--- config.mk ---
export PLATFORM = asap7
export DESIGN_NAME = rx_fifo
export DESIGN_NICKNAME = d
export VERILOG_FILES = /design/src/rtl/rx_fifo.sv
export SDC_FILE = /design/constraint.sdc
export NUM_CORES = 1
export LEC_CHECK = 0
export ABC_AREA = 1
export BUFFER_PORTS_ARGS = -buffer_cell BUFx2_ASAP7_75t_R
export CORE_ASPECT_RATIO = 1.1
export CORE_MARGIN = 1
export CORE_UTILIZATION = 61
export CORNER = BC
export CTS_BUF_LIST = BUFx16f_ASAP7_75t_R
export DETAILED_ROUTE_END_ITERATION = 6
export PLACE_DENSITY_LB_ADDON = 0.25
export REMOVE_ABC_BUFFERS = 1
export SETUP_SLACK_MARGIN = 30.0
export SLEW_MARGIN = 20
export SYNTH_ARGS = -nofsm -noshare
export SYNTH_HDL_FRONTEND = slang
export SYNTH_SLANG_ARGS = --single-unit
export TNS_END_PERCENT = 1
--- constraint.sdc ---
# times in ps, capacitances in fF
create_clock -name clk -period 250 [get_ports clk]
set_input_delay 12.5 -clock clk [delete_from_list [all_inputs] [get_ports clk]]
set_output_delay 12.5 -clock clk [all_outputs]
set_load 3 [all_outputs]
--- src/rtl/rx_fifo.sv ---
// Receive byte FIFO with rising-edge capture of rx_done_tick and show-ahead read port.
// Optional sticky overrun flag enabled by defining RX_FIFO_OVF_EN.
module rx_fifo #(
    parameter int NBIT_DATA  = 8,
    parameter int DEPTH_LOG2 = 3
) (
    input  logic                  clk,
    input  logic                  rst_n,
    input  logic                  rx_done_tick,
    input  logic [NBIT_DATA-1:0]  data_in,
    input  logic                  rd_en,
    output logic [NBIT_DATA-1:0]  data_out,
    output logic                  empty,
    output logic                  full,
    output logic [DEPTH_LOG2:0]   count,
    output logic                  ovf,
    input  logic                  ovf_clr
);

    localparam int                     DEPTH   = 1 << DEPTH_LOG2;
    localparam logic [DEPTH_LOG2:0]    CNT_MAX = {1'b1, {DEPTH_LOG2{1'b0}}};
    localparam logic [DEPTH_LOG2:0]    CNT_ONE = {{DEPTH_LOG2{1'b0}}, 1'b1};
    localparam logic [DEPTH_LOG2-1:0]  PTR_ONE = {{(DEPTH_LOG2-1){1'b0}}, 1'b1};

    logic [NBIT_DATA-1:0]  r_mem [DEPTH];
    logic [DEPTH_LOG2-1:0] r_wr_ptr;
    logic [DEPTH_LOG2-1:0] r_rd_ptr;
    logic [DEPTH_LOG2:0]   r_count;
    logic                  r_tick_q;
    logic                  r_armed;

    logic w_wev;
    logic w_pop;
    logic w_wr;
    logic w_drop;

    // r_armed blocks a capture when the tick is already high as reset releases
    assign w_wev  = rx_done_tick & ~r_tick_q & r_armed;
    assign w_pop  = rd_en & ~empty;
    assign w_wr   = w_wev & (~full | w_pop);
    assign w_drop = w_wev & full & ~w_pop;

    assign empty    = (r_count == '0);
    assign full     = (r_count == CNT_MAX);
    assign count    = r_count;
    assign data_out = empty ? '0 : r_mem[r_rd_ptr];

    always_ff @(posedge clk or negedge rst_n) begin
        if (!rst_n) begin
            r_tick_q <= 1'b0;
            r_armed  <= 1'b0;
        end else begin
            r_tick_q <= rx_done_tick;
            if (!rx_done_tick)
                r_armed <= 1'b1;
        end
    end

    always_ff @(posedge clk) begin
        if (w_wr)
            r_mem[r_wr_ptr] <= data_in;
    end

    always_ff @(posedge clk or negedge rst_n) begin
        if (!rst_n) begin
            r_wr_ptr <= '0;
            r_rd_ptr <= '0;
            r_count  <= '0;
        end else begin
            if (w_wr)
                r_wr_ptr <= r_wr_ptr + PTR_ONE;
            if (w_pop)
                r_rd_ptr <= r_rd_ptr + PTR_ONE;
            unique case ({w_wr, w_pop})
                2'b10:   r_count <= r_count + CNT_ONE;
                2'b01:   r_count <= r_count - CNT_ONE;
                default: r_count <= r_count;
            endcase
        end
    end

`ifdef RX_FIFO_OVF_EN
    logic r_ovf;

    // a drop in the same cycle as a clear leaves the flag set
    always_ff @(posedge clk or negedge rst_n) begin
        if (!rst_n)
            r_ovf <= 1'b0;
        else if (w_drop)
            r_ovf <= 1'b1;
        else if (ovf_clr)
            r_ovf <= 1'b0;
    end

    assign ovf = r_ovf;
`else
    logic w_unused;

    assign w_unused = ovf_clr ^ w_drop;
    assign ovf      = 1'b0;
`endif

endmodule

==> results of run 1 <==
[critical path, delay by kind of cell (launching register included)]
kind,cells,cell delay [ps]
AND/OR/NAND/NOR,1,9
flip-flops,1,41
AO/OA/AOI/OAI,3,40
buffers and inverters,5,73
[area by class of cell]
type / instances / area [um2] / share of cell area, %
multi-input cells: 265 / 28.9 / 42.9
inverters: 88 / 3.95 / 5.87
flip-flops and latches: 76 / 23.2 / 34.5
clock inverters: 6 / 0.335 / 0.498
clock buffers: 10 / 3.21 / 4.76
tie cells: 13 / 0.569 / 0.845
well taps: 74 / 2.16 / 3.20
repair buffers: 58 / 5.04 / 7.49
[kinds of logic after synthesis]
logic type               Yosys count
AND/OR/NAND/NOR                  131
AO/OA/AOI/OAI                    124
buffers and inverters            105
flip-flops                        76
XOR/XNOR                           9
other                              2
adder cells (fa/ha/maj)            1
[worst paths after layout]
kind	to	slack, ps	cells past startpoint
worst min register to register	r_armed$_DFFE_PN0N_	37	1
min in group clk	r_tick_q$_DFF_PN0_	5	3
worst max-delay path	data_out[7]	35	9
worst max register to register	r_mem[5][2]$_DFFE_PP_	36	8
worst min-delay path	r_wr_ptr[0]$_DFFE_PN0P_	0.8	3
max in group asynchronous	r_rd_ptr[1]$_DFFE_PN0P_	236	3
[cell usage after synthesis]
cell type    count
DFFASRHQNx1     12
AO21x1          17
FAx1             1
AOI21x1          5
NAND3x1          2
OA21x2          17
NAND2x2         17
XOR2x2           8
NAND2x1         79
INVx1           86
BUFx2            8
INVx2            1
DFFHQNx1        64
BUFx12f          8
AND4x1           7
TIEHIx1          1
OR3x1            1
XNOR2x2          1
BUFx6f           1
AOI221x1         1
AND2x2           4
INVx4            1
NOR2x2           1
AO221x1          8
TIELOx1          1
AND2x4           1
OAI21x1         76
NOR3x1           2
NOR2x1          16
AND2x6           1
[layer usage]
layer | up-vias | global-route usage, % | wire, um
M7 | - | 0 | 0
M6 | 0 | 0 | 0
M5 | 0 | 2.98 | 23
M4 | 22 | 2.66 | 87
M3 | 147 | 19.6 | 512
M2 | 2020 | 20.0 | 370
M1 | 1512 | - | -
[where the power goes]
part           leakage, nW  switching, mW  internal, mW
combinational         24.2          0.841         0.673
sequential            11.6          0.112         0.868
clock                 3.44          0.201         0.369
[sequential cells by signal (all words and copies together), names as in the netlist]
| signal | cells |
|---|---|
| r_armed | 1 |
| r_wr_ptr | 3 |
| r_rd_ptr | 3 |
| count | 4 |
| r_tick_q | 1 |
| r_mem | 64 |
[per-stage QoR]
stage	utilization, %	hold WS, ps	area (um2)	power [mW]
after floorplan	-	-4.40	56.4	2.17
after global placement	65.9	16.7	61.1	2.38
after detailed placement	65.9	16.5	61.1	2.39
after CTS	71.2	0.0998	66.0	3.02
after global routing	72.6	1.46	67.3	3.17
final	72.6	0.767	67.3	3.07
[timing repair]
| action | CTS | global route |
|---|---|---|
| pin swaps | 0 | 3 |
| hold buffers | 4 | 0 |
| endpoints found under the setup margin | 8 | 23 |
| gates cloned | 0 | 1 |
| gates resized for setup | 4 | 11 |
| endpoints found under the hold margin | 14 | 0 |
| setup buffers | 10 | 10 |
==> summary.txt, run 1 <==
Cells and area
  • Fin cells: 590
  • Nets: 525
  • Fill count: 486
  • Share of layout cells above drive strength 1: 24.8%
  • Inserted Diodes: 0
  • Commonest non-fill, non-tap cell in the layout: INVx1
  • Most frequent cells in the layout: 86 x INVx1, 79 x NAND2x1, 76 x OAI21x1
  • Area growth, synth to finish: 14.6%

Placed design
  • Port bufs: 25
  • Post-DP HPWL: 642 um
  • Pre-CTS setup slack: 29.1 ps
  • RD Place Congestion: 0.514
  • Cells after DPL: 549

Yosys
  • Compound-Gate Fraction of Synth Area: 23.9%
  • Ranking of synthesized cells by area: DFFHQNx1 32%, OAI21x1 15%, NAND2x1 12%, DFFASRHQNx1 7.7%, INVx1 6.4%
  • Seq/Total Area, Yosys: 39.5%
  • Post-Syn Instances: 448
  • Cell variety after synth: 30
  • Simple-gate area share of the yosys netlist: 22.2%
  • Largest family of logic cells by synthesized area: compound AO/OA/AOI/OAI gates
  • XOR/XNOR Fraction of Synth Area: 2.46%
  • Netlist Area Pre-Place: 58.8 um2
  • Share of the synthesized area in the top cell type: 31.8%
  • Post-synthesis adder-cell area fraction: 0.347%
  • Number of synthesized register bits: 76
  • Syn Area/Cell: 0.131 um2
  • Synth area leader: DFFHQNx1
  • Yosys warns: 1

Routing
  • DRC viols: 0
  • DRT antenna net count: 0
  • Via-to-Cell Ratio: 6.27
  • Detailed Route Iter0 Violations: 50
  • WL per Instance: 1.68 um
  • Vias: 3701
  • Drt pass-1 iters: 4
  • Total Wirelength: 993 um

Clock network
  • CTS root buf: BUFx16f
  • Clk Latency, worst-skew pair: 37 ps
  • Bufs on Longest Clock Path: 2
  • Total clock sinks: 76
  • Clock transition at the registers of the reported paths: 9 ps
  • H-tree depth: 3
  • CTS tree: built
  • Num CTS Buffers: 9

Setup path
  • Critical path origin: r_rd_ptr[1]$_DFFE_PN0P_
  • Worst Path Max Fanout: 6
  • Critical path class: flip-flop to output pin
  • Crit path largest cell delay: 41 ps
  • Crit path capture type: output pin
  • Critical Path Source Type: flip-flop
  • CP Cell Sequence: BUFx6f > BUFx4f > BUFx3 > BUFx4f > OA21x2 > OA21x2 > OAI21x1 > NOR2x1 > BUFx3
  • Launching point of the worst reg2reg path: count[3]$_DFFE_PN0P_
  • Critical path required time: 238 ps
  • CP max-delay cell: DFFASRHQNx1
  • Arr. time, crit path: 202 ps

Run
  • Max-cap violations: 0

Global routing
  • Vias in the first global route: 3608
  • Largest net degree at the start of global routing: 18
  • Gr ovfl total: 0
  • First-pass GRT wire length: 1620 um
  • All-Layer GR Usage: 9.31%

STA
  • Worst slew pin tran: 83.2 ps
  • Setup ws final: 35.1 ps
  • Final hold violations: 0
  • RSZ-0062 raised after global routing: true
  • Final Max Slew Viols: 0
  • Setup Skew: 2.79 ps
  • Period utilization: 85.9%
  • Relative slew slack: 74.0%
  • Endpoints failing setup: 0
  • Min Tclk post-route: 215 ps
  • Fmax: 4.65 GHz
  • Setup TNS: 0 ps

Floorplan
  • Core area: 92.8 um2
  • Die area: 140 um2
  • Top Ports: 28
  • Initial core utilization: 63.3%
  • DIE HEIGHT: 12.3 um
  • Die X-Extent: 11.4 um
  • Row cnt: 37

Power and ir drop
  • Power density over cell area: 45500 mW/mm2
  • Leak Pwr: 39.2 nW
  • IR drop worst, VDD: 0.0119 V

Hold path
  • Hold Crit Class: input pin to async pin

Run status
  • Status: complete, no violations
Power figures use the tool's default switching activity.
==> inputs of run 2 (changes only) <==
Settings changed: CELL_PAD_IN_SITES_DETAIL_PLACEMENT from default to 1, CELL_PAD_IN_SITES_GLOBAL_PLACEMENT from default to 1, CORE_UTILIZATION 61 to 49.
==> summary.txt, run 2 (same netlist as run 1, synthesis figures left out) <==
Run status
  • Status: complete, no violations

Global routing
  • Routing usage on M4: 2.06%
  • GR Util M2: 17.9%
  • Largest net degree at the start of global routing: 18
  • First-pass GRT wire length: 1750 um
  • Gr ovfl total: 0
  • Vias in the first global route: 3681
  • GR peak layer: M3
  • M3 GRT Util: 18.2%
  • All-Layer GR Usage: 8.34%

Clock network
  • Total clock sinks: 76
  • CTS root buf: BUFx16f
  • Clk Latency, worst-skew pair: 38 ps
  • Clock transition at the registers of the reported paths: 9 ps
  • Bufs on Longest Clock Path: 2
  • Num CTS Buffers: 9
  • CTS tree: built
  • H-tree depth: 3

STA
  • Setup ws final: 35.0 ps
  • RSZ-0062 raised after global routing: true
  • Final hold violations: 0
  • Worst slew pin tran: 85.5 ps
  • Period utilization: 86.0%
  • Setup TNS: 0 ps
  • Min Tclk post-route: 215 ps
  • Relative slew slack: 73.3%
  • Fmax: 4.65 GHz
  • Final Max Slew Viols: 0
  • Hold slack: 3.35 ps
  • Setup Skew: 3.91 ps
  • Endpoints failing setup: 0

Cells and area
  • Inserted Diodes: 0
  • Commonest non-fill, non-tap cell in the layout: INVx1
  • Area of the multi-input gates: 28.9 um2
  • Seq. cell area: 23.2 um2
  • Area growth, synth to finish: 14.7%
  • Most flops, register: r_mem
  • Share of layout cells above drive strength 1: 24.5%
  • Fill count: 851
  • Most frequent cells in the layout: 86 x INVx1, 79 x NAND2x1, 76 x OAI21x1
  • Fin cells: 598
  • Nets: 524
  • Max reg flops: 64

Placed design
  • Pre-CTS setup slack: 39.5 ps
  • Cells after DPL: 564
  • Post-DP HPWL: 735 um
  • RD Place Congestion: 0.532
  • Port bufs: 25

Routing
  • DRC viols: 0
  • Detailed Route Iter0 Violations: 71
  • WL per Instance: 1.81 um
  • Total Wirelength: 1080 um
  • Vias: 3684
  • DRT antenna net count: 0
  • Drt pass-1 iters: 3
  • Via-to-Cell Ratio: 6.16

Floorplan
  • Core area: 118 um2
  • DIE HEIGHT: 13.5 um
  • Die X-Extent: 12.4 um
  • Initial core utilization: 50.0%
  • Top Ports: 28
  • Die area: 168 um2
  • Row cnt: 42

Setup path
  • Critical Path Source Type: flip-flop
  • Critical path class: flip-flop to output pin
  • Critical path required time: 238 ps
  • Launching point of the worst reg2reg path: r_armed$_DFFE_PN0N_
  • Worst Path Max Fanout: 8
  • R2R depth: 8
  • R2R Setup Slk: 41 ps
  • Reg2reg end: count[2]$_DFFE_PN0P_
  • Arr. time, crit path: 203 ps
  • Crit path capture type: output pin

Power and ir drop
  • Leak Pwr: 38.8 nW
  • IR drop worst, VDD: 0.0165 V
  • Power density over cell area: 45300 mW/mm2

Run
  • Max-cap violations: 0

Hold path
  • Hold_sp: rx_done_tick
  • Hold depth: 3
  • Hold endpoint: r_tick_q$_DFF_PN0_
  • Hold Crit Class: input pin to flip-flop
==> run 2: cell count changes in the layout (fill, tap and decap cells not counted) <==
cell | before | now
BUFx4f | 4 | 0
BUFx6f | 4 | 9
BUFx3 | 24 | 22
BUFx16f | 10 | 9
==> run 2: worst max-delay path, stage by stage, from the launching register on <==
cell	delay [ps]
DFFASRHQNx1	50
INVx1	31
AO21x1	23
AO21x1	19
AOI21x1	8
OA21x2	17
BUFx3	14
==> run 2: how the worst max path moves through the flow <==
stage,start,end,slack (ps),cells after the start
after floorplan,r_rd_ptr[0]$_DFFE_PN0P_,data_out[0],9,5
after global placement,count[2]$_DFFE_PN0P_,r_mem[3][4]$_DFFE_PP_,41,7
after detailed placement,count[0]$_DFFE_PN0P_,r_mem[3][4]$_DFFE_PP_,40,7
after CTS,r_rd_ptr[0]$_DFFE_PN0P_,data_out[6],28,8
after global routing,r_rd_ptr[1]$_DFFE_PN0P_,data_out[5],26,6
final,r_rd_ptr[1]$_DFFE_PN0P_,data_out[5],35,6
==> run 2: report_power, final <==
part | internal (mW) | switching, mW | leakage, nW
Combinational | 0.691 | 0.854 | 24.1
Clock | 0.333 | 0.197 | 3.11
Sequential | 0.868 | 0.107 | 11.6
Total | 1.89 | 1.16 | 38.8
==> run 2: area by class of cell <==
cell class | instances | share of cell area [%]
clock buffer | 9 | 4.28
clock inverter | 6 | 0.498
inverter | 88 | 5.86
multi-input combinational | 265 | 42.8
sequential | 76 | 34.4
tap | 84 | 3.63
tie | 13 | 0.844
timing repair buffer | 57 | 7.62
==> run 2: timing repair <==
action	in CTS	in global routing
setup buffers	9	5
endpoints found under the hold margin	14	0
setup endpoints to repair	8	8
hold buffers	5	0
resized for setup	8	13
==> run 2: per-layer routing <==
metal / vias up / routed length (um)
M5: 0 / 24
M2: 2026 / 427
M6: 0 / 0
M3: 125 / 566
M1: 1509 / -
M4: 24 / 64
M7: - / 0
==> run 2: metrics by stage <==
| step | area [um2] | total power, mW | utilization (%) |
|---|---|---|---|
| CTS | 66.5 | 3.01 | 56.6 |
| global placement | 61.9 | 2.40 | 52.6 |
| global route | 67.4 | 3.16 | 57.3 |
| finish | 67.4 | 3.05 | 57.3 |
| detailed placement | 61.9 | 2.42 | 52.6 |
| floorplan | 56.4 | 2.17 | - |
==> inputs of run 3 (changes only) <==
Settings changed: BUFFER_PORTS_ARGS -buffer_cell BUFx2_ASAP7_75t_R to -buffer_cell BUFx4_ASAP7_75t_R.
==> summary.txt, run 3 (same netlist as run 1, synthesis figures left out) <==
Routing
  • Wire length on M2: 415 um
  • DRT antenna net count: 0
  • M3 wire len: 588 um
  • Drt pass-1 iters: 3
  • Vias: 3749
  • Total Wirelength: 1110 um
  • WL per Instance: 1.84 um
  • DRC viols: 0
  • DR WL M4: 75 um
  • Via-to-Cell Ratio: 6.26
  • Detailed Route Iter0 Violations: 54

Global routing
  • M3 GRT Util: 18.6%
  • All-Layer GR Usage: 8.73%
  • First-pass GRT wire length: 1820 um
  • GR Util M2: 18.9%
  • GR peak layer: M2
  • Vias in the first global route: 3674
  • Largest net degree at the start of global routing: 18
  • Gr ovfl total: 0
  • Routing usage on M4: 2.52%

Clock network
  • H-tree depth: 3
  • Total clock sinks: 76
  • Clk Latency, worst-skew pair: 38 ps
  • CTS tree: built
  • Bufs on Longest Clock Path: 2
  • CTS root buf: BUFx16f
  • Clock transition at the registers of the reported paths: 9 ps
  • Num CTS Buffers: 9

Setup path
  • Crit path capture type: output pin
  • R2R depth: 8
  • Critical path class: flip-flop to output pin
  • R2R Setup Slk: 39 ps
  • Worst Path Max Fanout: 6
  • Critical Path Source Type: flip-flop
  • Arr. time, crit path: 201 ps
  • Critical path required time: 238 ps

Power and ir drop
  • Leak Pwr: 39.5 nW
  • Tot Pwr: 3.10 mW
  • Power density over cell area: 45500 mW/mm2
  • IR drop worst, VDD: 0.0177 V

Placed design
  • Post-DP Area: 62.7 um2
  • Port bufs: 25
  • Post-DP HPWL: 758 um
  • RD Place Congestion: 0.526
  • Pre-CTS setup slack: 38.9 ps
  • Cells after DPL: 565

STA
  • Final hold violations: 0
  • Setup ws final: 36.9 ps
  • Relative slew slack: 72.6%
  • Final Max Slew Viols: 0
  • Hold slack: 5.06 ps
  • Setup Skew: 3.26 ps
  • Setup TNS: 0 ps
  • Fmax: 4.69 GHz
  • RSZ-0062 raised after global routing: true
  • Min Tclk post-route: 213 ps
  • Endpoints failing setup: 0
  • Period utilization: 85.2%
  • Worst slew pin tran: 87.7 ps

Floorplan
  • Row cnt: 42
  • Die X-Extent: 12.4 um
  • DIE HEIGHT: 13.5 um
  • Die area: 168 um2
  • Initial core utilization: 50.0%
  • Top Ports: 28
  • Core area: 118 um2

Cells and area
  • Area growth, synth to finish: 15.8%
  • Inserted Diodes: 0
  • Fill count: 847
  • Nets: 524
  • Layout Utilization: 57.9%
  • Commonest non-fill, non-tap cell in the layout: INVx1
  • Most frequent cells in the layout: 85 x INVx1, 79 x NAND2x1, 76 x OAI21x1
  • Share of layout cells above drive strength 1: 24.9%
  • Most flops, register: r_mem
  • Design area: 68.1 um2
  • Max reg flops: 64
  • Fin cells: 599

Run status
  • Status: complete, no violations

Hold path
  • Hold Crit Class: input pin to async pin

Run
  • Max-cap violations: 0
run 3: cell count changes in the layout (fill, tap and decap cells not counted):
cell    previous run  this run
INVx3              2         5
BUFx6f             9         7
BUFx4              0        25
INVx2              5         4
BUFx2             26         4
BUFx3             22        21
INVx1             86        85
run 3: repair_timing:
item                       CTS  global route
pin swaps                    0             2
setup endpoints to repair    8             8
hold buffers                 4             0
setup buffers                7             7
hold endpoints to repair    14             0
resized for setup            8             5
run 3: area by class of cell:
type	count	area (um2)	area share (%)
sequential	76	23.2	34.1
tap	84	2.45	3.60
timing repair buffer	57	5.70	8.37
inverter	88	3.95	5.80
clock inverter	7	0.452	0.664
multi-input combinational	265	28.9	42.4
tie	13	0.569	0.835
clock buffer	9	2.89	4.24
run 3: path summary, 6_finish.rpt:
path	start	to
min in group clk	rx_done_tick	r_tick_q$_DFF_PN0_
worst max-delay path	r_rd_ptr[1]$_DFFE_PN0P_	data_out[4]
max in group asynchronous	rst_n	r_rd_ptr[2]$_DFFE_PN0P_
worst min-delay path	rst_n	r_wr_ptr[2]$_DFFE_PN0P_
worst max register to register	r_armed$_DFFE_PN0N_	count[2]$_DFFE_PN0P_
worst min register to register	r_armed$_DFFE_PN0N_	r_armed$_DFFE_PN0N_
run 3: critical path, stage by stage (launching register included):
cell,delay [ps]
DFFASRHQNx1,48
BUFx3,19
NOR2x2,10
BUFx3,19
AO221x1,24
OAI21x1,11
NOR2x1,9
BUFx4,20
run 3: layer usage:
layer | share of wire, % | vias up
M1 | - | 1510
M2 | 38 | 2086
M3 | 53 | 128
M4 | 6.8 | 25
M5 | 2.3 | 0
M6 | 0 | 0
M7 | 0 | -
run 3: power breakdown:
part / switching (mW) / internal, mW
logic: 0.860 / 0.725
clock network: 0.207 / 0.337
registers: 0.102 / 0.868
total: 1.17 / 1.93
